===== config.mk =====
export PLATFORM = ihp-sg13g2
export DESIGN_NAME = shift_sequencer_flat
export DESIGN_NICKNAME = d
export VERILOG_FILES = /design/src/rtl/shift_sequencer_if.sv /design/src/rtl/shift_sequencer.sv /design/src/flat_wrapper.sv
export SDC_FILE = /design/constraint.sdc
export NUM_CORES = 1
export LEC_CHECK = 0
export BUFFER_PORTS_ARGS = -buffer_cell sg13g2_buf_1
export CAP_MARGIN = 20
export CELL_PAD_IN_SITES_DETAIL_PLACEMENT = 1
export CELL_PAD_IN_SITES_GLOBAL_PLACEMENT = 1
export CORE_MARGIN = 24
export CORE_UTILIZATION = 47
export CTS_CLUSTER_DIAMETER = 60
export DETAILED_ROUTE_END_ITERATION = 12
export PLACE_DENSITY = 0.86
export SLEW_MARGIN = 30
export SYNTH_ARGS = -nofsm -noshare
export SYNTH_HDL_FRONTEND = slang
export SYNTH_SLANG_ARGS = --single-unit

===== constraint.sdc =====
create_clock -name clk_in -period 1.6 [get_ports clk_in]
set_input_delay 0.4 -clock clk_in [delete_from_list [all_inputs] [get_ports clk_in]]
set_output_delay 0.4 -clock clk_in [all_outputs]
set_load 0.01 [all_outputs]

===== src/rtl/shift_sequencer_if.sv =====
// Command/response handshake bundle for shift_sequencer.
// cmd_rotate is present only when SHIFT_SEQ_ROTATE_EN is defined.
interface shift_sequencer_if #(
    parameter int WIDTH = 4,
    parameter int CNT_W = 4,
    parameter int RSP_W = 8
);
    logic             cmd_valid;
    logic             cmd_ready;
    logic [WIDTH-1:0] cmd_data;
    logic             cmd_dir;
    logic [CNT_W-1:0] cmd_count;
    logic [RSP_W-1:0] cmd_serial;
`ifdef SHIFT_SEQ_ROTATE_EN
    logic             cmd_rotate;
`endif
    logic             rsp_valid;
    logic             rsp_ready;
    logic [RSP_W-1:0] rsp_data;

    modport master (
        output cmd_valid, cmd_data, cmd_dir, cmd_count, cmd_serial, rsp_ready,
        input  cmd_ready, rsp_valid, rsp_data
`ifdef SHIFT_SEQ_ROTATE_EN
        , output cmd_rotate
`endif
    );

    modport slave (
        input  cmd_valid, cmd_data, cmd_dir, cmd_count, cmd_serial, rsp_ready,
        output cmd_ready, rsp_valid, rsp_data
`ifdef SHIFT_SEQ_ROTATE_EN
        , input cmd_rotate
`endif
    );
endinterface


===== src/rtl/shift_sequencer.sv =====
// Command-driven load/shift controller for the parallel-load serial shift register.
// Optional rotate mode (cmd_rotate, sr_parallel_out) enabled by SHIFT_SEQ_ROTATE_EN.
module shift_sequencer #(
    parameter int WIDTH = 4,
    parameter int CNT_W = 4,
    parameter int RSP_W = 8
) (
    input  logic             clk_in,
    input  logic             n_rst_in,
    shift_sequencer_if.slave bus,
    output logic [WIDTH-1:0] sr_parallel_in,
    output logic             sr_parallel_load,
    output logic             sr_shift_r,
    output logic             sr_shift_l,
    output logic             sr_seq_in,
    input  logic             sr_seq_out
`ifdef SHIFT_SEQ_ROTATE_EN
    ,
    input  logic [WIDTH-1:0] sr_parallel_out
`endif
);

    typedef enum logic [2:0] {IDLE, LOAD, SHIFT, DRAIN, DONE} state_t;

    state_t           state, state_d;
    logic             dir_q;
    logic [CNT_W-1:0] cnt_q;
    logic [RSP_W-1:0] ser_q;
    logic [RSP_W:0]   mask_q;
    logic [RSP_W-1:0] rsp_data_q;
    logic             rsp_valid_q;
    logic             seq_q;
    logic             load_d, shr_d, shl_d, seq_d, valid_d;
    logic             accept;

    assign accept        = bus.cmd_valid && (state == IDLE);
    assign bus.cmd_ready = (state == IDLE);
    assign bus.rsp_valid = rsp_valid_q;
    assign bus.rsp_data  = rsp_data_q;

    always_ff @(posedge clk_in or negedge n_rst_in) begin
        if (!n_rst_in) state <= IDLE;
        else           state <= state_d;
    end

    always_comb begin
        state_d = state;
        load_d  = 1'b0;
        shr_d   = 1'b0;
        shl_d   = 1'b0;
        seq_d   = 1'b0;
        valid_d = 1'b0;
        case (state)
            IDLE: begin
                if (bus.cmd_valid) begin
                    state_d = LOAD;
                    load_d  = 1'b1;
                end
            end
            LOAD: begin
                if (cnt_q == '0) begin
                    state_d = DONE;
                    valid_d = 1'b1;
                end else begin
                    state_d = SHIFT;
                    shr_d   = ~dir_q;
                    shl_d   = dir_q;
                    seq_d   = ser_q[0];
                end
            end
            SHIFT: begin
                // cnt_q holds the strobes still to issue, including the current one
                if (cnt_q == CNT_W'(1)) begin
                    state_d = DRAIN;
                end else begin
                    shr_d = ~dir_q;
                    shl_d = dir_q;
                    seq_d = ser_q[0];
                end
            end
            DRAIN: begin
                state_d = DONE;
                valid_d = 1'b1;
            end
            DONE: begin
                if (bus.rsp_ready) state_d = IDLE;
                else               valid_d = 1'b1;
            end
            default: state_d = IDLE;
        endcase
    end

`ifdef SHIFT_SEQ_ROTATE_EN
    logic rot_q;
`endif

    always_ff @(posedge clk_in or negedge n_rst_in) begin
        if (!n_rst_in) begin
            sr_parallel_in   <= '0;
            sr_parallel_load <= 1'b0;
            sr_shift_r       <= 1'b0;
            sr_shift_l       <= 1'b0;
            seq_q            <= 1'b0;
            rsp_valid_q      <= 1'b0;
            rsp_data_q       <= '0;
            dir_q            <= 1'b0;
            cnt_q            <= '0;
            ser_q            <= '0;
            mask_q           <= '0;
`ifdef SHIFT_SEQ_ROTATE_EN
            rot_q            <= 1'b0;
`endif
        end else begin
            sr_parallel_load <= load_d;
            sr_shift_r       <= shr_d;
            sr_shift_l       <= shl_d;
            seq_q            <= seq_d;
            rsp_valid_q      <= valid_d;
            if (accept) begin
                sr_parallel_in <= bus.cmd_data;
                dir_q          <= bus.cmd_dir;
                cnt_q          <= bus.cmd_count;
                ser_q          <= bus.cmd_serial;
                rsp_data_q     <= '0;
                mask_q         <= {{RSP_W{1'b0}}, 1'b1};
`ifdef SHIFT_SEQ_ROTATE_EN
                rot_q          <= bus.cmd_rotate;
`endif
            end
            // mask bit 0 covers the first strobe cycle, which has nothing to sample yet;
            // once the one-hot walks off the top, later bits are discarded
            if (state == SHIFT || state == DRAIN) begin
                rsp_data_q <= rsp_data_q | (mask_q[RSP_W:1] & {RSP_W{sr_seq_out}});
                mask_q     <= mask_q << 1;
            end
            if (state == SHIFT) cnt_q <= cnt_q - CNT_W'(1);
            if (state_d == SHIFT) ser_q <= ser_q >> 1;
        end
    end

`ifdef SHIFT_SEQ_ROTATE_EN
    assign sr_seq_in = (rot_q && state == SHIFT)
                     ? (dir_q ? sr_parallel_out[WIDTH-1] : sr_parallel_out[0])
                     : seq_q;
`else
    assign sr_seq_in = seq_q;
`endif

endmodule


===== src/flat_wrapper.sv =====
// flat-port wrapper written by rule: the top's interface ports become plain ports
module shift_sequencer_flat 
#(
    parameter int WIDTH = 4,
    parameter int CNT_W = 4,
    parameter int RSP_W = 8
)
  (clk_in, n_rst_in, sr_parallel_in, sr_parallel_load, sr_shift_r, sr_shift_l, sr_seq_in, sr_seq_out, bus_cmd_valid, bus_cmd_data, bus_cmd_dir, bus_cmd_count, bus_cmd_serial, bus_rsp_ready, bus_cmd_ready, bus_rsp_valid, bus_rsp_data);
  shift_sequencer_if #(.WIDTH(WIDTH), .CNT_W(CNT_W), .RSP_W(RSP_W)) bus_i ();
  input  logic clk_in;
  input  logic n_rst_in;
  output logic [WIDTH-1:0] sr_parallel_in;
  output logic sr_parallel_load;
  output logic sr_shift_r;
  output logic sr_shift_l;
  output logic sr_seq_in;
  input  logic sr_seq_out;
  input wire logic [$bits(bus_i.cmd_valid)-1:0] bus_cmd_valid;
  input wire logic [$bits(bus_i.cmd_data)-1:0] bus_cmd_data;
  input wire logic [$bits(bus_i.cmd_dir)-1:0] bus_cmd_dir;
  input wire logic [$bits(bus_i.cmd_count)-1:0] bus_cmd_count;
  input wire logic [$bits(bus_i.cmd_serial)-1:0] bus_cmd_serial;
  input wire logic [$bits(bus_i.rsp_ready)-1:0] bus_rsp_ready;
  output wire logic [$bits(bus_i.cmd_ready)-1:0] bus_cmd_ready;
  output wire logic [$bits(bus_i.rsp_valid)-1:0] bus_rsp_valid;
  output wire logic [$bits(bus_i.rsp_data)-1:0] bus_rsp_data;
  assign bus_i.cmd_valid = bus_cmd_valid;
  assign bus_i.cmd_data = bus_cmd_data;
  assign bus_i.cmd_dir = bus_cmd_dir;
  assign bus_i.cmd_count = bus_cmd_count;
  assign bus_i.cmd_serial = bus_cmd_serial;
  assign bus_i.rsp_ready = bus_rsp_ready;
  assign bus_cmd_ready = bus_i.cmd_ready;
  assign bus_rsp_valid = bus_i.rsp_valid;
  assign bus_rsp_data = bus_i.rsp_data;
  shift_sequencer #(.WIDTH(WIDTH), .CNT_W(CNT_W), .RSP_W(RSP_W)) u_core (.clk_in(clk_in), .n_rst_in(n_rst_in), .bus(bus_i), .sr_parallel_in(sr_parallel_in), .sr_parallel_load(sr_parallel_load), .sr_shift_r(sr_shift_r), .sr_shift_l(sr_shift_l), .sr_seq_in(sr_seq_in), .sr_seq_out(sr_seq_out));
endmodule

==> results.cfg, run 1 <==
[routing]
ant_nets = 0
first_pass_iters = 4
drt-wirelength-per-cell_um = 27.7
postRouteWirelength_mm = 6.07
route.vias.total = 1270
avgViaCountPerCell = 5.80
dr.first_iter.drc_count = 50
remaining_drc_errors = 0

[power]
p_comb_share_pct = 27.9
totalPowerFinal_mw = 3.64
p_clk_share_pct = 12.4
peakVddDrop_mv = 4.55
p_leak_nw = 174
switching_share_pct = 26.0
p_seq_share_pct = 59.7
p_sw_mw = 0.946
powerDensity_nw_per_um2 = 981
p_int_mw = 2.70

[global_routing]
grt_usage_pct = 5.16
grt_start_max_net_pins = 9
grt_overflow = 0
antenna_found_initial = 0
grt_pass1_wl_mm = 9.68
grt_pass1_vias = 1395

[floorplanning]
start_util_pct = 49.3
core.rowCount = 21
core_um2 = 6550
taps = 0
io_pins = 40
dieArea_um2 = 17100
die_h_um = 131
dieWidth_um = 131

[worst_setup_path]
worst-path-buf-inv = 1
startpoint = u_core.cnt_q[0]
cp_max_fo = 8
r2r_start = u_core.cnt_q[0]
cp_top_family = simple AND/OR/NAND/NOR gates
start_kind = register
timing.critical_path.arrival_ns = 1.33
endpoint_kind = register
crit_chain = nor4_2, nor2_1, a22oi_1, buf_1, mux2_2
worstPathRequired_ns = 1.71
crit_slowest_cell = dfrbpq_1
slowest_delay_ns = 0.25
crit_type = reg -> reg

[logic_synthesis]
synth_comb_area_leader = multiplexers
synth_nets = 179
syn_inst = 157
synthesis.area_um2 = 3230
yosysSeqAreaShare_pct = 62.2
synth_seq_cells = 41
synth_compound_area_share_pct = 9.98
synth_flop_cell = dfrbpq_1
ys_warn_count = 1
synth-xor-area-share_pct = 0
ys_types = 25
synthSimpleGateAreaFrac_pct = 10.1
synthMuxAreaShare_pct = 11.3
syn_area_per_cell_um2 = 20.6

[placement]
dp_hpwl_mm = 4.83
placed_cells = 203
place.gp.congestion = 0.523
port_buffers = 39

[clock_network]
cts_inserted_buffers = 9
cts_setup_buffers = 0
cts_tree = done
clock_latency_ns = 0.22
postCtsResizedCells = 0
clockRootBuffer = buf_4
clock_tree.buffer_depth = 2
path_clk_slew_ns = 0.04
cts.sinks = 41
cts_hold_buf = 0
htreeDepth = 3

[timing]
skew_ns = 0.00522
hold_viol_final = 0
fmax_mhz = 821
grt_setup_unrepaired = false
slew_viol_final = 0
max_slew_margin_pct = 90.2
fin_hold_ws_ns = 0.281
finalSetupTns_ns = 0
finalSetupViolCount = 0
drv_fanout = 0
min_period_ns = 1.22
tightest_slew_ns = 0.246
fin_crit_sh_pct = 76.1

[layout]
diodes = 0
layout_commonest_cell = buf_1
stdcell_count = 219
syn2layout_area_growth_pct = 14.9
final_util_pct = 56.6
fill_cells = 437
seq_area_um2 = 2010
final_nets = 236
drive_gt1_share_pct = 8.68
multi_input_area_um2 = 1010
final_cell_mix = 50 x buf_1, 41 x dfrbpq_1, 28 x inv_1

[min_path]
min-delay-start = u_core.bus.rsp_data[7]
worstHoldPathType = reg -> reg

[run]
maxCapViolCount = 0

[run_status]
outcome = finished, final reports clean
## final cells by class
cell class	instances	share of cell area (%)
clock buffers	9	3.52
repair buffers	53	10.7
flip-flops and latches	41	54.1
multi-input cells	87	27.3
inverters	22	3.37
clock inverters	7	1.03
## synthesized netlist by cell type (all sizes together), types with 4 or more instances
master | count | area (um2)
a21oi | 4 | 36.3
mux2 | 20 | 365
dfrbpq | 41 | 2010
o21ai | 15 | 136
nand3 | 8 | 72.6
nand2 | 5 | 36.3
nor2b | 4 | 36.3
a22oi | 9 | 97.6
inv | 22 | 125
nor2 | 9 | 72.6
buf | 7 | 83.5
## logic make-up after synthesis
| group | after synthesis |
|---|---|
| buf+inv | 29 |
| compound gates | 32 |
| flops | 41 |
| simple gates | 35 |
| mux | 20 |
## routing by layer
metal	track usage, %	routed length (um)	part of all wire, %
Metal5	0	0	0
Metal4	0	42	0.69
Metal3	7.24	2440	40
Metal2	14.2	3590	59
## tightest hold or removal path, delay by kind of cell, from the launching register on
kind,cells,cell delay [ns]
flip-flops,1,0.18
AO/OA/AOI/OAI,1,0.04
AND/OR/NAND/NOR,1,0.03
## state kept, by name, summed over array words and instances (netlist names), 2 cells and up
register / count
u_core.state: 2
u_core.ser_q: 8
u_core.mask_q: 9
u_core.cnt_q: 4
u_core.sr_parallel_in: 4
u_core.bus.rsp_data: 8
## through the flow
| stage | cell area (um2) | setup slack (ns) |
|---|---|---|
| floorplan | 3230 | 0.612 |
| global placement | 3540 | 0.374 |
| detailed placement | 3540 | 0.290 |
| CTS | 3710 | 0.371 |
| global route | 3710 | 0.268 |
| finish | 3710 | 0.382 |
## power by group through the flow
stage	registers [mW]	logic, mW	clock network [mW]
after floorplan	2.17	0.752	0
after global placement	2.17	0.969	0
after detailed placement	2.20	1.02	0
after CTS	2.18	1.04	0.466
after global routing	2.21	1.14	0.511
final	2.17	1.02	0.452
## worst paths after layout
check                                               to  slack, ns  cells after the start
max in group asynchronous       u_core.bus.rsp_data[0]       0.75                      3
min in group asynchronous              u_core.state[0]       0.49                      1
worst min-delay path            u_core.bus.rsp_data[7]       0.28                      2
worst max-delay path                   u_core.ser_q[0]       0.38                      5
worst min register to register  u_core.bus.rsp_data[7]       0.28                      2
worst max register to register         u_core.ser_q[0]       0.38                      5
(Power assumes the default switching activity.)
==> run 2, diff against run 1 <==
Settings changed: CORE_UTILIZATION 47 to 44, PLACE_DENSITY 0.86 to 0.82.
Clock period 1.6 ns to 1.2 ns, I/O delays scaled along.
==> results.cfg, run 2 (same netlist as run 1, synthesis figures left out) <==
[run_status]
outcome = finished, final reports clean

[global_routing]
grt_pass1_vias = 1441
grt_usage_pct = 5.19
grt_start_max_net_pins = 9
antenna_found_initial = 0
grt_pass1_wl_mm = 10.0
grt_overflow = 0

[floorplanning]
dieArea_um2 = 17900
start_util_pct = 45.5
die_h_um = 134
io_pins = 40
core.rowCount = 22
core_um2 = 7110
dieWidth_um = 134
taps = 0

[clock_network]
clock_latency_ns = 0.22
htreeDepth = 3
clockRootBuffer = buf_4
cts_tree = done
cts_inserted_buffers = 9
clock_tree.buffer_depth = 2
path_clk_slew_ns = 0.04
cts.sinks = 41
cts_setup_buffers = 0
cts_hold_buf = 0

[worst_setup_path]
crit_type = reg -> reg
cp_max_fo = 8
endpoint_kind = register
startpoint = u_core.cnt_q[1]
start_kind = register
timing.critical_path.arrival_ns = 1.23
r2r_start = u_core.cnt_q[1]
worstPathRequired_ns = 1.31

[layout]
final_cell_mix = 47 x buf_1, 40 x dfrbpq_1, 28 x inv_1
regMostFlops = u_core.mask_q
largest_reg_flops = 9
final_nets = 238
multi_input_area_um2 = 1010
syn2layout_area_growth_pct = 17.0
seq_area_um2 = 2010
layout_commonest_cell = buf_1
drive_gt1_share_pct = 11.3
diodes = 0
fill_cells = 460

[timing]
tightest_slew_ns = 0.243
finalSetupViolCount = 0
drv_fanout = 0
fin_hold_ws_ns = 0.267
fin_crit_sh_pct = 93.8
fmax_mhz = 889
slew_viol_final = 0
max_slew_margin_pct = 90.3
skew_ns = 0.00480
min_period_ns = 1.13
hold_viol_final = 0
grt_setup_unrepaired = false
finalSetupTns_ns = 0

[power]
p_leak_nw = 206
totalPowerFinal_mw = 4.92
peakVddDrop_mv = 5.64
powerDensity_nw_per_um2 = 1300

[min_path]
worstHoldPathType = in -> reg
min-delay-start = bus_cmd_dir

[placement]
place.gp.congestion = 0.529
dp_hpwl_mm = 5.05
port_buffers = 39

[routing]
first_pass_iters = 4
dr.first_iter.drc_count = 76
postRouteWirelength_mm = 6.42
avgViaCountPerCell = 6.04
route.vias.total = 1335
ant_nets = 0
remaining_drc_errors = 0
drt-wirelength-per-cell_um = 29.0

[run]
maxCapViolCount = 0
==> run 2: repair_timing <==
item,in CTS,in global routing
setup endpoints to repair,0,10
resized for setup,0,2
endpoints found under the hold margin,0,0
==> run 2: layout make-up <==
cell class	count	area share (%)
clock buffer	9	3.45
multi-input combinational	87	26.8
timing repair buffer	55	12.2
sequential	41	53.2
clock inverter	7	1.01
inverter	22	3.31
==> run 2: where the power goes <==
part / switching (mW) / total (mW) / internal (mW)
Combinational: 0.715 / 1.41 / 0.694
Clock: 0.311 / 0.604 / 0.293
Sequential: 0.260 / 2.91 / 2.65
Total: 1.29 / 4.92 / 3.63
==> run 2: per-stage QoR <==
step / instances / utilization, % / instance area [um2] / worst slack [ns]
final: 221 / 53.2 / 3780 / 0.0745
after detailed placement: 205 / 50.7 / 3610 / 0.0547
after global routing: 221 / 53.2 / 3780 / 0.0184
after CTS: 221 / 53.1 / 3770 / 0.0312
after global placement: 205 / 50.7 / 3610 / 0.0951
after floorplan: 157 / - / 3230 / 0.212
==> run 2: critical path, cell delays in order, from the launching register on <==
cell      delay [ns]
dfrbpq_1        0.22
nor4_2          0.20
nor2_1          0.08
a22oi_1         0.14
buf_4           0.18
mux2_2          0.19
==> run 2: worst paths after layout <==
path                                          end  slack (ns)  cells after the start
worst max-delay path              u_core.ser_q[0]        0.07                      5
worst min-delay path                 u_core.dir_q        0.27                      2
worst max register to register    u_core.ser_q[0]        0.07                      5
worst min register to register  u_core.sr_shift_r        0.27                      1
max in group asynchronous        u_core.mask_q[5]        0.47                      2
min in group asynchronous         u_core.state[1]        0.42                      1
==> run 2: per-layer routing <==
metal / global-route usage [%] / up-vias / share of wire [%] / wire length, um
Metal1: - / 695 / - / -
Metal2: 14.3 / 623 / 58 / 3730
Metal3: 7.28 / 17 / 40 / 2580
Metal4: 0 / 0 / 1.7 / 112
Metal5: 0 / - / 0 / 0
==> run 3, diff against run 2 <==
Settings changed: SETUP_SLACK_MARGIN set to 0.5.
==> results.cfg, run 3 (same netlist as run 1, synthesis figures left out) <==
[run_status]
outcome = finished, final reports clean

[min_path]
worstHoldPathType = in -> reg
hold_end = u_core.dir_q
min-delay-start = bus_cmd_dir
holdPathStages = 2

[timing]
hold_viol_final = 0
min_period_ns = 1.04
slew_viol_final = 0
fmax_mhz = 966
grt_setup_unrepaired = true
finalSetupTns_ns = 0
max_slew_margin_pct = 89.8
fin_hold_ws_ns = 0.256
tightest_slew_ns = 0.255
skew_ns = 0.0117
drv_fanout = 0
finalSetupViolCount = 0
fin_crit_sh_pct = 86.3

[worst_setup_path]
crit_type = reg -> reg
crit_slowest_cell = dfrbpq_2
timing.rr.end = u_core.ser_q[4]
regToRegSetupSlack_ns = 0.16
timing.critical_path.arrival_ns = 1.15
r2r_start = u_core.cnt_q[1]
reg2reg_depth = 5
worstPathRequired_ns = 1.32
endpoint_kind = register
crit_chain = inv_2, nand4_1, a22oi_1, buf_8, mux2_1
slowest_delay_ns = 0.21
start_kind = register
cp_max_fo = 8

[global_routing]
antenna_found_initial = 0
grt_pass1_vias = 1632
grt_pass1_wl_mm = 12.0
grt_start_max_net_pins = 9
grt_usage_pct = 6.32
grt_overflow = 0

[routing]
postRouteWirelength_mm = 9.25
remaining_drc_errors = 0
first_pass_iters = 4
avgViaCountPerCell = 6.12
ant_nets = 0
dr.first_iter.drc_count = 129
drt-wirelength-per-cell_um = 33.5
route.vias.total = 1688

[clock_network]
cts_hold_buf = 0
clock_tree.buffer_depth = 2
clock_latency_ns = 0.23
cts_inserted_buffers = 9
cts.sinks = 41
path_clk_slew_ns = 0.06
htreeDepth = 3
clockRootBuffer = buf_4
cts_tree = done

[layout]
fin_area_um2 = 4780
final_nets = 293
final_cell_mix = 58 x buf_1, 27 x dfrbpq_1, 25 x inv_1
stdcell_count = 276
syn2layout_area_growth_pct = 47.8
seq_area_um2 = 2030
largest_reg_flops = 9
multi_input_area_um2 = 1060
layout_commonest_cell = buf_1
regMostFlops = u_core.mask_q
drive_gt1_share_pct = 34.8
fill_cells = 433
diodes = 0

[floorplanning]
core.rowCount = 22
io_pins = 40
dieArea_um2 = 17900
dieWidth_um = 134
taps = 0
die_h_um = 134
start_util_pct = 45.5
core_um2 = 7110

[power]
p_leak_nw = 156
powerDensity_nw_per_um2 = 1340
peakVddDrop_mv = 6.91

[placement]
place.gp.congestion = 0.489
port_buffers = 39
dp_hpwl_mm = 5.00
placed_cells = 208
dpl_cell_area_um2 = 3600

[run]
maxCapViolCount = 0
==> run 3: worst max path at each step <==
| stage | end | startpoint | slack (ns) |
|---|---|---|---|
| after floorplan | u_core.ser_q[3] | u_core.cnt_q[1] | 0.25 |
| after global placement | u_core.ser_q[6] | u_core.cnt_q[2] | 0.14 |
| after detailed placement | u_core.ser_q[1] | u_core.cnt_q[0] | 0.11 |
| after CTS | u_core.ser_q[1] | u_core.cnt_q[1] | 0.21 |
| after global routing | u_core.cnt_q[1] | u_core.bus.rsp_valid | 0.11 |
| final | u_core.ser_q[4] | u_core.cnt_q[1] | 0.16 |
==> run 3: layout make-up <==
class                      instances  area share, %
clock buffer                       9           2.73
clock inverter                     7          0.798
inverter                          22           2.89
multi-input combinational         87           22.2
sequential                        41           42.6
timing repair buffer             110           28.8
==> run 3: metrics by stage <==
| step | total power, mW | worst slack (ns) | util (%) |
|---|---|---|---|
| after floorplan | 4.09 | 0.254 | - |
| after global placement | 4.24 | 0.142 | 50.6 |
| after detailed placement | 4.35 | 0.115 | 50.6 |
| after CTS | 5.65 | 0.208 | 61.5 |
| after global routing | 6.68 | 0.110 | 67.2 |
| final | 6.38 | 0.164 | 67.2 |
==> run 3: critical path, delay by kind of cell (launching register included) <==
kind                   cells  cell delay (ns)
flip-flops                 1             0.21
buffers and inverters      2             0.19
AND/OR/NAND/NOR            1             0.18
AO/OA/AOI/OAI              1             0.18
multiplexers               1             0.17
==> run 3: repair_timing <==
| action | CTS | global route |
|---|---|---|
| endpoints found under the hold margin | 0 | 0 |
| pin swaps | 10 | 13 |
| endpoints found under the setup margin | 59 | 69 |
| setup buffers | 35 | 17 |
| gates resized for setup | 59 | 44 |
==> run 3: metal layers <==
layer / track usage, % / part of all wire (%) / vias up / wire length [um]
Metal1: - / - / 804 / -
Metal2: 17.9 / 59 / 842 / 5460
Metal3: 8.52 / 38 / 42 / 3550
Metal4: 0 / 2.6 / 0 / 242
Metal5: 0 / 0 / - / 0
==> run 3: where the power goes <==
group / switching (mW) / total (mW) / internal, mW
registers: 0.269 / 2.95 / 2.68
logic: 1.13 / 2.78 / 1.64
clock network: 0.364 / 0.658 / 0.294
total: 1.77 / 6.38 / 4.61
